### src/rtl/muldiv_pkg.sv
// Shared encodings and constants for the RV32M multiply/divide unit.
package muldiv_pkg;

    // funct3 encodings of the RV32M instructions
    localparam logic [2:0] F3_MUL    = 3'b000;
    localparam logic [2:0] F3_MULH   = 3'b001;
    localparam logic [2:0] F3_MULHSU = 3'b010;
    localparam logic [2:0] F3_MULHU  = 3'b011;
    localparam logic [2:0] F3_DIV    = 3'b100;
    localparam logic [2:0] F3_DIVU   = 3'b101;
    localparam logic [2:0] F3_REM    = 3'b110;
    localparam logic [2:0] F3_REMU   = 3'b111;

    localparam logic [31:0] DIV0_QUOT = 32'hFFFF_FFFF;
    localparam logic [31:0] INT_MIN   = 32'h8000_0000;
    localparam logic [4:0]  ITER_LAST = 5'd31;

    typedef enum logic [1:0] {
        S_IDLE,
        S_BUSY,
        S_FIX,
        S_DONE
    } state_t;

    // Magnitude of an optionally signed operand; -INT_MIN stays 0x80000000 read as unsigned 2^31.
    function automatic logic [31:0] abs_mag(input logic [31:0] v, input logic is_signed);
        return (is_signed && v[31]) ? (32'd0 - v) : v;
    endfunction

endpackage

### src/rtl/muldiv_iter_core.sv
// One-bit-per-cycle datapath: shift-add multiply or restoring divide on unsigned magnitudes.
// Multiply: o_hi:o_lo = i_op * i_init_lo. Divide: o_lo = i_init_lo / i_op, o_hi = remainder.
module muldiv_iter_core (
    input  logic        i_clk,
    input  logic        i_rst,
    input  logic        i_load,
    input  logic        i_step,
    input  logic        i_is_div,
    input  logic [31:0] i_op,
    input  logic [31:0] i_init_lo,
    output logic [31:0] o_hi,
    output logic [31:0] o_lo
);

    logic [31:0] r_hi;
    logic [31:0] r_lo;
    logic [31:0] r_op;

    logic [32:0] w_sum;
    logic [32:0] w_shift;
    logic        w_ge;
    logic [31:0] w_sub;

    // Per-step arithmetic for both iteration flavours
    always_comb begin
        w_sum   = {1'b0, r_hi} + (r_lo[0] ? {1'b0, r_op} : 33'd0);
        w_shift = {r_hi, r_lo[31]};
        w_ge    = (w_shift >= {1'b0, r_op});
        // True difference is below the divisor when w_ge holds, so the 32-bit wrap is exact
        w_sub   = w_shift[31:0] - r_op;
    end

    // Operand load on issue, one iteration per enabled cycle
    always_ff @(posedge i_clk) begin
        if (i_rst) begin
            r_hi <= '0;
            r_lo <= '0;
            r_op <= '0;
        end else if (i_load) begin
            r_hi <= '0;
            r_lo <= i_init_lo;
            r_op <= i_op;
        end else if (i_step) begin
            if (i_is_div) begin
                r_hi <= w_ge ? w_sub : w_shift[31:0];
                r_lo <= {r_lo[30:0], w_ge};
            end else begin
                r_hi <= w_sum[32:1];
                r_lo <= {w_sum[0], r_lo[31:1]};
            end
        end
    end

    assign o_hi = r_hi;
    assign o_lo = r_lo;

endmodule

### src/rtl/muldiv_unit.sv
// RV32M multiply/divide execute unit with issue and writeback valid/ready handshakes.
// Optional MULDIV_FAST_MUL_EN: multiplies use a single combinational multiplier and skip BUSY.
module muldiv_unit
    import muldiv_pkg::*;
#(
    parameter int unsigned XLEN   = 32,
    parameter int unsigned ADDR_W = 5
) (
    input  logic              iClk,
    input  logic              iRst,
    input  logic              iValid,
    output logic              oReady,
    input  logic [2:0]        iFunct3,
    input  logic [XLEN-1:0]   iRs1Data,
    input  logic [XLEN-1:0]   iRs2Data,
    input  logic [ADDR_W-1:0] iRdAddr,
    input  logic              iKill,
    output logic              oValid,
    input  logic              iWbReady,
    output logic [ADDR_W-1:0] oRdAddr,
    output logic [XLEN-1:0]   oWriteData
);

    state_t              r_state;
    state_t              w_state_next;
    logic [4:0]          r_cnt;
    logic [2:0]          r_f3;
    logic [ADDR_W-1:0]   r_rd;
    logic                r_neg_main;
    logic                r_neg_rem;
    logic                r_use_fast;
    logic [31:0]         r_fast_val;
    logic [31:0]         r_wdata;

    logic        w_accept;
    logic        w_is_div;
    logic        w_sgn_a;
    logic        w_sgn_b;
    logic [31:0] w_mag_a;
    logic [31:0] w_mag_b;
    logic        w_div0;
    logic        w_ovf;
    logic        w_fast;
    logic [31:0] w_fast_val;
    logic        w_fast_mul;
    logic [31:0] w_fast_mul_val;
    logic [31:0] w_core_hi;
    logic [31:0] w_core_lo;
    logic [63:0] w_prod;
    logic [31:0] w_quot;
    logic [31:0] w_rem;
    logic [31:0] w_result;

    // Issue-side decode: operand signedness, magnitudes and special cases
    always_comb begin
        w_accept = (r_state == S_IDLE) && iValid && !iKill;
        w_is_div = iFunct3[2];
        w_sgn_a  = (iFunct3 == F3_MULH) || (iFunct3 == F3_MULHSU) ||
                   (iFunct3 == F3_DIV)  || (iFunct3 == F3_REM);
        w_sgn_b  = (iFunct3 == F3_MULH) || (iFunct3 == F3_DIV) || (iFunct3 == F3_REM);
        w_mag_a  = abs_mag(iRs1Data, w_sgn_a);
        w_mag_b  = abs_mag(iRs2Data, w_sgn_b);
        w_div0   = w_is_div && (iRs2Data == 32'd0);
        w_ovf    = ((iFunct3 == F3_DIV) || (iFunct3 == F3_REM)) &&
                   (iRs1Data == INT_MIN) && (iRs2Data == 32'hFFFF_FFFF);
    end

`ifdef MULDIV_FAST_MUL_EN
    logic [63:0] w_fm_a;
    logic [63:0] w_fm_b;
    logic [63:0] w_fm_p;
    // 33-bit signed operands sign-extended; the low 64 product bits are exact
    always_comb begin
        w_fm_a         = {{32{w_sgn_a & iRs1Data[31]}}, iRs1Data};
        w_fm_b         = {{32{w_sgn_b & iRs2Data[31]}}, iRs2Data};
        w_fm_p         = w_fm_a * w_fm_b;
        w_fast_mul     = !w_is_div;
        w_fast_mul_val = (iFunct3 == F3_MUL) ? w_fm_p[31:0] : w_fm_p[63:32];
    end
`else
    assign w_fast_mul     = 1'b0;
    assign w_fast_mul_val = 32'd0;
`endif

    // Results that bypass the iterative datapath
    always_comb begin
        w_fast = w_div0 || w_ovf || w_fast_mul;
        if (w_fast_mul) begin
            w_fast_val = w_fast_mul_val;
        end else if (w_div0) begin
            w_fast_val = iFunct3[1] ? iRs1Data : DIV0_QUOT;
        end else begin
            w_fast_val = iFunct3[1] ? 32'd0 : INT_MIN;
        end
    end

    muldiv_iter_core u_core (
        .i_clk     (iClk),
        .i_rst     (iRst),
        .i_load    (w_accept),
        .i_step    (r_state == S_BUSY),
        .i_is_div  (w_is_div ? 1'b1 : 1'b0),
        .i_op      (w_is_div ? w_mag_b : w_mag_a),
        .i_init_lo (w_is_div ? w_mag_a : w_mag_b),
        .o_hi      (w_core_hi),
        .o_lo      (w_core_lo)
    );

    // Sign correction and result selection, consumed in FIX
    always_comb begin
        w_prod = {w_core_hi, w_core_lo};
        if (r_neg_main) begin
            w_prod = 64'd0 - w_prod;
        end
        w_quot = r_neg_main ? (32'd0 - w_core_lo) : w_core_lo;
        w_rem  = r_neg_rem  ? (32'd0 - w_core_hi) : w_core_hi;
        if (r_use_fast) begin
            w_result = r_fast_val;
        end else if (r_f3[2]) begin
            w_result = r_f3[1] ? w_rem : w_quot;
        end else begin
            w_result = (r_f3 == F3_MUL) ? w_prod[31:0] : w_prod[63:32];
        end
    end

    // Next-state logic and handshake outputs; kill overrides everything
    always_comb begin
        w_state_next = r_state;
        unique case (r_state)
            S_IDLE: if (iValid) w_state_next = w_fast ? S_FIX : S_BUSY;
            S_BUSY: if (r_cnt == ITER_LAST) w_state_next = S_FIX;
            S_FIX:  w_state_next = S_DONE;
            S_DONE: if (iWbReady) w_state_next = S_IDLE;
            default: w_state_next = S_IDLE;
        endcase
        if (iKill) begin
            w_state_next = S_IDLE;
        end
        oReady = (r_state == S_IDLE);
        oValid = (r_state == S_DONE) && !iKill;
    end

    // State register
    always_ff @(posedge iClk) begin
        if (iRst) begin
            r_state <= S_IDLE;
        end else begin
            r_state <= w_state_next;
        end
    end

    // Issue latch, iteration counter and result register
    always_ff @(posedge iClk) begin
        if (iRst) begin
            r_cnt      <= '0;
            r_f3       <= '0;
            r_rd       <= '0;
            r_neg_main <= 1'b0;
            r_neg_rem  <= 1'b0;
            r_use_fast <= 1'b0;
            r_fast_val <= '0;
            r_wdata    <= '0;
        end else begin
            if (w_accept) begin
                r_cnt      <= '0;
                r_f3       <= iFunct3;
                r_rd       <= iRdAddr;
                r_neg_main <= (w_sgn_a & iRs1Data[31]) ^ (w_sgn_b & iRs2Data[31]);
                r_neg_rem  <= w_sgn_a & iRs1Data[31];
                r_use_fast <= w_fast;
                r_fast_val <= w_fast_val;
            end else if (r_state == S_BUSY) begin
                r_cnt <= r_cnt + 5'd1;
            end
            if ((r_state == S_FIX) && !iKill) begin
                r_wdata <= w_result;
            end
        end
    end

    assign oRdAddr    = r_rd;
    assign oWriteData = r_wdata;

endmodule

### config.mk
export PLATFORM = ihp-sg13g2
export DESIGN_NAME = muldiv_unit
export DESIGN_NICKNAME = d
export VERILOG_FILES = /design/src/rtl/muldiv_pkg.sv /design/src/rtl/muldiv_iter_core.sv /design/src/rtl/muldiv_unit.sv
export SDC_FILE = /design/constraint.sdc
export NUM_CORES = 1
export LEC_CHECK = 0
export ABC_CLOCK_PERIOD_IN_PS = 7700
export BUFFER_PORTS_ARGS = -buffer_cell sg13g2_buf_4
export CAP_MARGIN = 20
export CORE_MARGIN = 20
export CORE_UTILIZATION = 55
export DETAILED_ROUTE_END_ITERATION = 6
export PLACE_DENSITY = 0.83
export SYNTH_ARGS = -nofsm -noshare
export SYNTH_HDL_FRONTEND = slang
export SYNTH_SLANG_ARGS = --single-unit
### constraint.sdc
create_clock -name iClk -period 7.7 [get_ports iClk]
set_input_delay 0.77 -clock iClk [delete_from_list [all_inputs] [get_ports iClk]]
set_output_delay 0.77 -clock iClk [all_outputs]
set_load 0.03 [all_outputs]
After elaboration in Yosys (flattened, before gate mapping)
Index checks and enable logic that the tools add are counted.
{ "op_classes": {"add_sub_neg": 8, "n_lt_le_gt_ge": 1, "n_eq_ne": 13, "mux": 26, "n_bitwise": 3, "n_reduce_logical": 24} }
{ "ops": {"columns": ["operator", "count"], "rows": [
  ["two-way mux 32 bit", 19],
  ["subtractor 1 x 32 -> 32 bit (first input constant)", 4],
  ["== test 32 bit (second input constant)", 2],
  ["two-way mux 64 bit", 1],
  ["subtractor 1 x 64 -> 64 bit (first input constant)", 1],
  ["adder 32 x 33 -> 33 bit", 1],
  [">= comparator 33 x 32 -> 1 bit", 1],
  ["logical NOT 32 bit", 1],
  ["subtractor 32 bit", 1],
  ["logical AND 1 bit", 9],
  ["two-way mux 2 bit", 4],
  ["one-hot mux 2 bit (4 select lines)", 1],
  ["logical OR 1 bit", 7],
  ["== test 3 bit (second input constant)", 2],
  ["!= test 2 bit (second input constant)", 3],
  ["adder 5 x 1 -> 5 bit (second input constant)", 1],
  ["== test 5 bit (second input constant)", 1],
  ["== test 2 bit (second input constant)", 2],
  ["OR reduction 2 bit", 2],
  ["== test 3 x 1 -> 1 bit (second input constant)", 1],
  ["== test 3 x 2 -> 1 bit (second input constant)", 1],
  ["logical NOT 3 bit", 1],
  ["AND reduction 3 bit", 1],
  ["bitwise AND 1 bit", 2],
  ["other kinds (6)", 6]
]} }
{ "totals": {"register_bits": 178, "inputBits": 77} }

Depth between registers and ports, before layout
Gate-level depths: netlist of the first run.
{ "logic_depth": {"ltp_word": 8, "depth_mapped": 20, "depth_no_buf": 13} }

Modules after synthesis
A second synthesis of the first run with hierarchy kept.
{ "hier_totals": {"hier_cells": 2745, "hier_area_um2": 34230.2} }
{ "modules_own_cells": {"columns": ["mod", "instances", "cells_per_inst", "area_per_inst_um2"], "rows": [
  ["muldiv_iter_core", 1, 1444, 17919.1],
  ["muldiv_unit", 1, 1301, 16311.2]
]} }

Worst setup path before layout of the first run
OpenSTA, ideal clock, no wires.
{ "synth_path": {"kind": "input port to flip-flop", "from": "input iRs2Data[1]", "to": "register r_fast_val[15]", "arrival_ns": 2.852, "required_ns": 7.583, "slack_ns": 4.731, "path_stages": 19, "path_cell_list": "buf_4 > nor4_2 > nand3_1 > buf_2 > or4_1 > buf_2 > or3_1 > buf_4 > or4_1 > nor4_2 > nand4_1 > buf_2 > nor4_2 > and2_1 > nand3_1 > buf_4 > buf_8 > a21oi_1 > a21o_1"} }
{ "synth_between": {"elab_chain_len": 3} }
{ "synth_lines": {"columns": ["element", "line_no", "text"], "rows": [
  ["start: declaration", "muldiv_unit.sv:15", "input logic [XLEN-1:0] iRs2Data,"],
  ["logical NOT 32 bit", "muldiv_unit.sv:63", "w_div0 = w_is_div && (iRs2Data == 32'd0);"],
  ["logical AND 1 bit", "muldiv_unit.sv:63", null],
  ["two-way mux 32 bit", "muldiv_unit.sv:90", "end else if (w_div0) begin"],
  ["end signal: assignment", "muldiv_unit.sv:171", "r_fast_val <= w_fast_val;"],
  ["end: declaration", "muldiv_unit.sv:32", "logic [31:0] r_fast_val;"]
]} }
No other way between the ends.
A chain may end at the register's enable or synchronous reset.

Worst setup path in the final report of the first run
{ "layout_path": {"from": "input iRs2Data[0]", "to": "register r_fast_val[17]"} }
Same word-level chain as after synthesis.

==> results of run 1 <==
==> worst reg2reg max path: stages, from the launching register on <==
cell and delay, ns:
dfrbpq_1 0.24, nor4_1 0.33, and4_1 0.28, nand4_1 0.33, or4_1 0.30, nor2_1 0.21
nand2_1 0.21, buf_1 0.16, buf_1 0.18, or2_1 0.16, o21ai_1 0.11, xnor2_1 0.10
a221oi_1 0.28, o21ai_1 0.14, nor2_1 0.08, nor3_1 0.05
==> logic make-up (layout without fill, tap and decap cells) <==
| family | count (synthesis) | after routing | share of synthesized area [%] |
|---|---|---|---|
| compound gates | 709 | 709 | 21.5 |
| xor+xnor | 246 | 246 | 10.7 |
| buf+inv | 467 | 532 | 11.6 |
| flops | 178 | 178 | 26.3 |
| mux | 36 | 36 | 2.75 |
| other cells | 1 | 178 | 0.0218 |
| simple gates | 1051 | 1051 | 27.1 |
==> stage by stage <==
step                      utilization [%]  area, um^2  setup slack [ns]  hold WS (ns)
after floorplan                         -       34500              4.73         0.260
after global placement               58.5       34700              4.22         0.275
after detailed placement             58.5       34700              4.08         0.282
after CTS                            61.2       36300              4.50         0.289
after global routing                 61.2       36300              4.26         0.306
final                                61.2       36300              4.40         0.286
==> metal layers <==
metal,up-vias,track usage [%]
Metal5,-,0.0634
Metal2,9276,34.1
Metal3,1610,22.3
Metal4,71,2.31
Metal1,9511,-
==> cell type report <==
cell class / count / area (um^2) / area share [%]
clock inverter: 14 / 76.2 / 0.210
inverter: 100 / 548 / 1.51
tie: 178 / 1290 / 3.56
clock buffer: 49 / 1500 / 4.14
timing repair buffer: 369 / 3510 / 9.68
multi-input combinational: 2042 / 20600 / 56.9
sequential: 178 / 8720 / 24.0
==> layout by cell type, fill, tap and decap left out, types with 45 or more instances in the layout <==
cell type,n
a21o_1,49
a21oi_1,220
a221oi_1,81
a22oi_1,51
and2_1,45
buf_1,254
buf_4,115
dfrbpq_1,178
inv_1,112
nand2_1,308
nand2b_1,48
nand3_1,66
nor2_1,258
nor2b_1,59
nor3_1,83
o21ai_1,307
tiehi,178
xnor2_1,190
xor2_1,56
==> power by group through the flow <==
stage / combinational, mW / sequential, mW / clock [mW]
2_1_floorplan: 0.475 / 1.31 / 0
3_3_place_gp: 0.580 / 1.34 / 0
3_5_place_dp: 0.599 / 1.34 / 0
4_1_cts: 0.604 / 1.33 / 0.949
5_1_grt: 0.672 / 1.34 / 0.993
6_report: 0.624 / 1.34 / 0.951
==> path summary, 6_finish.rpt <==
| path | startpoint | to | cells after the start |
|---|---|---|---|
| worst max register to register | u_core.o_lo[1] | oWriteData[20] | 15 |
| worst max-delay path | iRs2Data[0] | r_fast_val[17] | 15 |
| worst min register to register | r_fast_val[6] | r_fast_val[6] | 2 |
| worst min-delay path | r_fast_val[6] | r_fast_val[6] | 2 |
==> state kept, by name, summed over array words and instances, names as in the netlist, 3 cells and up <==
| name | flops |
|---|---|
| oWriteData | 32 |
| r_fast_val | 32 |
| u_core.o_hi | 32 |
| u_core.o_lo | 32 |
| u_core.r_op | 32 |
| oRdAddr | 5 |
| r_cnt | 5 |
| r_f3 | 3 |
==> results.toml, run 1 <==
[die]
coreArea_um2 = 59300
die_w_um = 286
die_h_um = 286
dieArea_um2 = 81700
taps = 0
rows = 64
floorplan.initialDensity_pct = 56.0
io_pins = 116

[setup_path]
critPathTopFamily = "simple AND/OR/NAND/NOR gates"
crit_required_ns = 7.97
endpoint_kind = "flip-flop"
crit_buf_inv = 3
path_cells = "buf_4, nor4_2, nand3_1, or4_1, or3_1, or4_1, nor4_2, nand4_1, nor4_2, and2_1, nand3_1, buf_1, buf_1, a21oi_1, a21o_1"
crit_type = "primary input to flip-flop"
reg2reg_slack_ns = 4.43
crit_fanout = 8
cpMaxStageDelayCell = "nand4_1"
crit_path_frequent_cell = "nor4_2"
cp-start-kind = "primary input"
worstPathArrival_ns = 3.56
max_stage_delay_ns = 0.35

[pwr]
vdd_drop_max_mv = 5.38
switching_share_pct = 26.1
powerDensity_nw_per_um2 = 80.2
power_leakage_nw = 1630
seq_power_share_pct = 45.9
p_total_mw = 2.91
p_sw_mw = 0.758
p_comb_share_pct = 21.4
clkPwrFrac_pct = 32.7
power_report.internal_total_mw = 2.15

[global_routing]
grt_max_degree = 17
gr-total-overflow = 0
grt_pass1_vias = 18900
grt_antenna_before_repair = 0
grt_usage_pct = 14.3
grt_pass1_wl_um = 136000

[clocking]
insertion_delay_ns = 0.38
htreeDepth = 5
cts_tree = "done"
cts.sinks = 178
cts_resized = 0
path_clk_slew_ns = 0.03
post-cts-setup-buffer-count = 0
cts_hold_buf = 0
cts-root-buf = "buf_8"
clock_path_buffers = 3
numCtsBuffers = 49

[yosys]
synth_most_common_cell = "nand2_1"
synth_top_area_share_pct = 26.3
yosys-top-cells-count = "nand2_1, o21ai_1, buf_1"
synthDistinctLibCells = 41
yosys.area.top_type = "dfrbpq_1"
avgSynthCellArea_um2 = 12.4
synth.area.top_cells = "dfrbpq_1, o21ai_1, xnor2_1"
synth_area_um2 = 33200
yosysWarnings = 1
syn-instance-count = 2688
synth-seq-area-share_pct = 26.3
synth-main-ff-cell = "dfrbpq_1"
ys_seq_elements = 178

[placed_design]
place_hpwl_um = 74000
gp_congestion = 0.569
io_buffers = 115
dp_cells = 2867

[routing]
wl_metal2_um = 39100
wirelength_um = 90500
top_layer = "Metal5"
wl_metal3_um = 39600
routedWlPerCell_um = 30.9
via_count = 20500
antenna_left = 0
drt-initial-drc-count = 2021
firstDrtPassIters = 5
metal4WireLength_um = 11300
drc = 0
via_per_inst = 6.99

[timing]
worst_pin_slew_ns = 0.917
fin_crit_sh_pct = 42.8
slew-limit-headroom_pct = 63.4
hold_violations = 0
fanout_violations = 1
tns_ns = 0
rsz0062_at_grt = "no"
skew_ns = 0.0128
setup_viol = 0
slew_violations = 0
fmax_mhz = 303
period_needed_ns = 3.30

[status]
status = "finished with violations"
violations = "fanout limit"

[finish]
fillers = 3166
final_layout_size_suffix_gt1_share_pct = 6.14
nets = 2995
diodes = 0
final_cell_count_no_fill = 2930
syn_to_final_growth_pct = 9.26

[worst_hold_path]
hp-class = "flip-flop to flip-flop"

[run]
cap_violations = 0
Power figures use the tool's default switching activity.
==> run 2: changes to the inputs <==
--- a/config.mk
+++ b/config.mk
@@ -5,7 +5,7 @@
 export SDC_FILE = /design/constraint.sdc
 export NUM_CORES = 1
 export LEC_CHECK = 0
-export ABC_CLOCK_PERIOD_IN_PS = 7700
+export ABC_CLOCK_PERIOD_IN_PS = 3100
 export BUFFER_PORTS_ARGS = -buffer_cell sg13g2_buf_4
 export CAP_MARGIN = 20
 export CORE_MARGIN = 20
==> constraint.sdc (replaced) <==
create_clock -name iClk -period 3.1 [get_ports iClk]
set_input_delay 0.31 -clock iClk [delete_from_list [all_inputs] [get_ports iClk]]
set_output_delay 0.31 -clock iClk [all_outputs]
set_load 0.03 [all_outputs]
==> run 2 against run 1 <==
Effect of this change:
- the run still ends with fanout limit unresolved
- highest routed layer unchanged
- combinational power rose to 2.5 times the previous value
- worst hold slack worse by 0.19 ns
- sequential power is 150% higher
- die area unchanged
- worst setup slack lost 4.3 ns
- cell area grew 0.47%
- critical path depth unchanged
- wire length about the same
- cell count up 0.65%
- clock skew grew 0.013 ns
- largest cell class unchanged
- non-clock buffer count is 19 higher
==> results.toml, run 2 (synthesized netlist as in run 1, its figures left out) <==
[worst_hold_path]
hp-class = "primary input to flip-flop"

[die]
io_pins = 116
taps = 0
coreArea_um2 = 59300
die_w_um = 286
floorplan.initialDensity_pct = 56.0
dieArea_um2 = 81700
die_h_um = 286
rows = 64

[clocking]
cts.sinks = 178
insertion_delay_ns = 0.39
numCtsBuffers = 49
cts_tree = "done"
post-cts-setup-buffer-count = 0
clock_path_buffers = 3
cts_resized = 0
cts_hold_buf = 0
cts-root-buf = "buf_8"
path_clk_slew_ns = 0.03
htreeDepth = 5

[pwr]
powerDensity_nw_per_um2 = 199
power_leakage_nw = 1610
vdd_drop_max_mv = 3.96

[global_routing]
grt_usage_pct = 14.2
gr-total-overflow = 0
grt_max_degree = 17
grt_pass1_wl_um = 135000
grt_pass1_vias = 18800
grt_antenna_before_repair = 0

[finish]
final_area_um2 = 36500
final_layout_size_suffix_gt1_share_pct = 6.48
diodes = 0
layout_common_cells = "nand2_1, o21ai_1, buf_1, nor2_1, a21oi_1"
nets = 3014
syn_to_final_growth_pct = 9.78
finish.utilization_pct = 61.5
final_common_cell = "nand2_1"

[setup_path]
crit_required_ns = 3.38
crit_fanout = 8
crit_type = "flip-flop to flip-flop"
cp-start-kind = "flip-flop"
max_stage_delay_ns = 0.33
crit_path_frequent_cell = "a221oi_1"
endpoint_kind = "flip-flop"
path_cells = "buf_1, buf_1, and2_1, xnor2_1, nor2_1, a221oi_1, o21ai_1, a221oi_1, or3_1, a221oi_1, nor3_1, a21oi_1, nor4_1, or3_1, o21ai_1"
cpMaxStageDelayCell = "a221oi_1"
worstPathArrival_ns = 3.25

[timing]
fmax_mhz = 337
tns_ns = 0
setup_viol = 0
fanout_violations = 1
period_needed_ns = 2.97
rsz0062_at_grt = "no"
worst_pin_slew_ns = 0.596
fin_crit_sh_pct = 95.8
slew-limit-headroom_pct = 76.2
holdWs_ns = 0.0920
skew_ns = 0.0261
hold_violations = 0
slew_violations = 0

[placed_design]
placed_area_um2 = 34900
io_buffers = 115
gp_congestion = 0.553
place_hpwl_um = 73600

[routing]
via_per_inst = 7.00
antenna_left = 0
drt-initial-drc-count = 2061
firstDrtPassIters = 5
wirelength_um = 90400
drc = 0
routedWlPerCell_um = 30.7
via_count = 20600

[status]
violations = "fanout limit"
status = "finished with violations"

[run]
cap_violations = 0
run 2: changes by cell type in the layout (fill, tap and decap cells not counted), sizes merged:
| cell | before | now |
|---|---|---|
| buf | 418 | 437 |
run 2: metrics by stage:
stage | setup slack (ns) | total power [mW] | cells
6_report | 0.130 | 7.26 | 2949
5_1_grt | 0.0255 | 7.48 | 2949
4_1_cts | 0.233 | 7.19 | 2947
3_5_place_dp | 0.166 | 4.83 | 2884
3_3_place_gp | 0.274 | 4.79 | 2884
2_1_floorplan | 0.591 | 4.44 | 2865
run 2: worst max-delay path, delay by kind of cell (launching register included):
kind | cells | cell delay [ns]
buffers and inverters | 2 | 0.45
AND/OR/NAND/NOR | 6 | 1.09
flip-flops | 1 | 0.30
AO/OA/AOI/OAI | 6 | 0.87
XOR/XNOR | 1 | 0.16
run 2: power by group:
group / total, mW / switching (mW) / internal (mW)
combinational: 1.56 / 0.975 / 0.580
clock: 2.38 / 0.835 / 1.55
sequential: 3.32 / 0.0970 / 3.22
run 2: final timing paths:
kind	from	end	slack, ns	cells past startpoint
hold / removal	iRdAddr[3]	oRdAddr[3]	0.09	3
setup / recovery	u_core.o_lo[0]	u_core.o_hi[31]	0.13	15
setup reg to reg	u_core.o_lo[0]	u_core.o_hi[31]	0.13	15
hold reg to reg	r_fast_val[25]	r_fast_val[25]	0.30	2
run 2: layout make-up:
type	count	area, um^2
Multi-Input combinational cell	2042	20600
Timing Repair Buffer	388	3690
Sequential cell	178	8720
Clock buffer	49	1500
Clock inverter	14	76.2
Tie cell	178	1290
Fill cell	3216	22900
Inverter	100	548
run 2: routing by layer:
layer   wire length (um)  global-route usage (%)  up-vias
Metal5               532                   0.114        -
Metal4             10600                    1.36       45
Metal3             40000                    22.6     1499
Metal2             39300                    34.2     9564
Metal1                 -                       -     9537
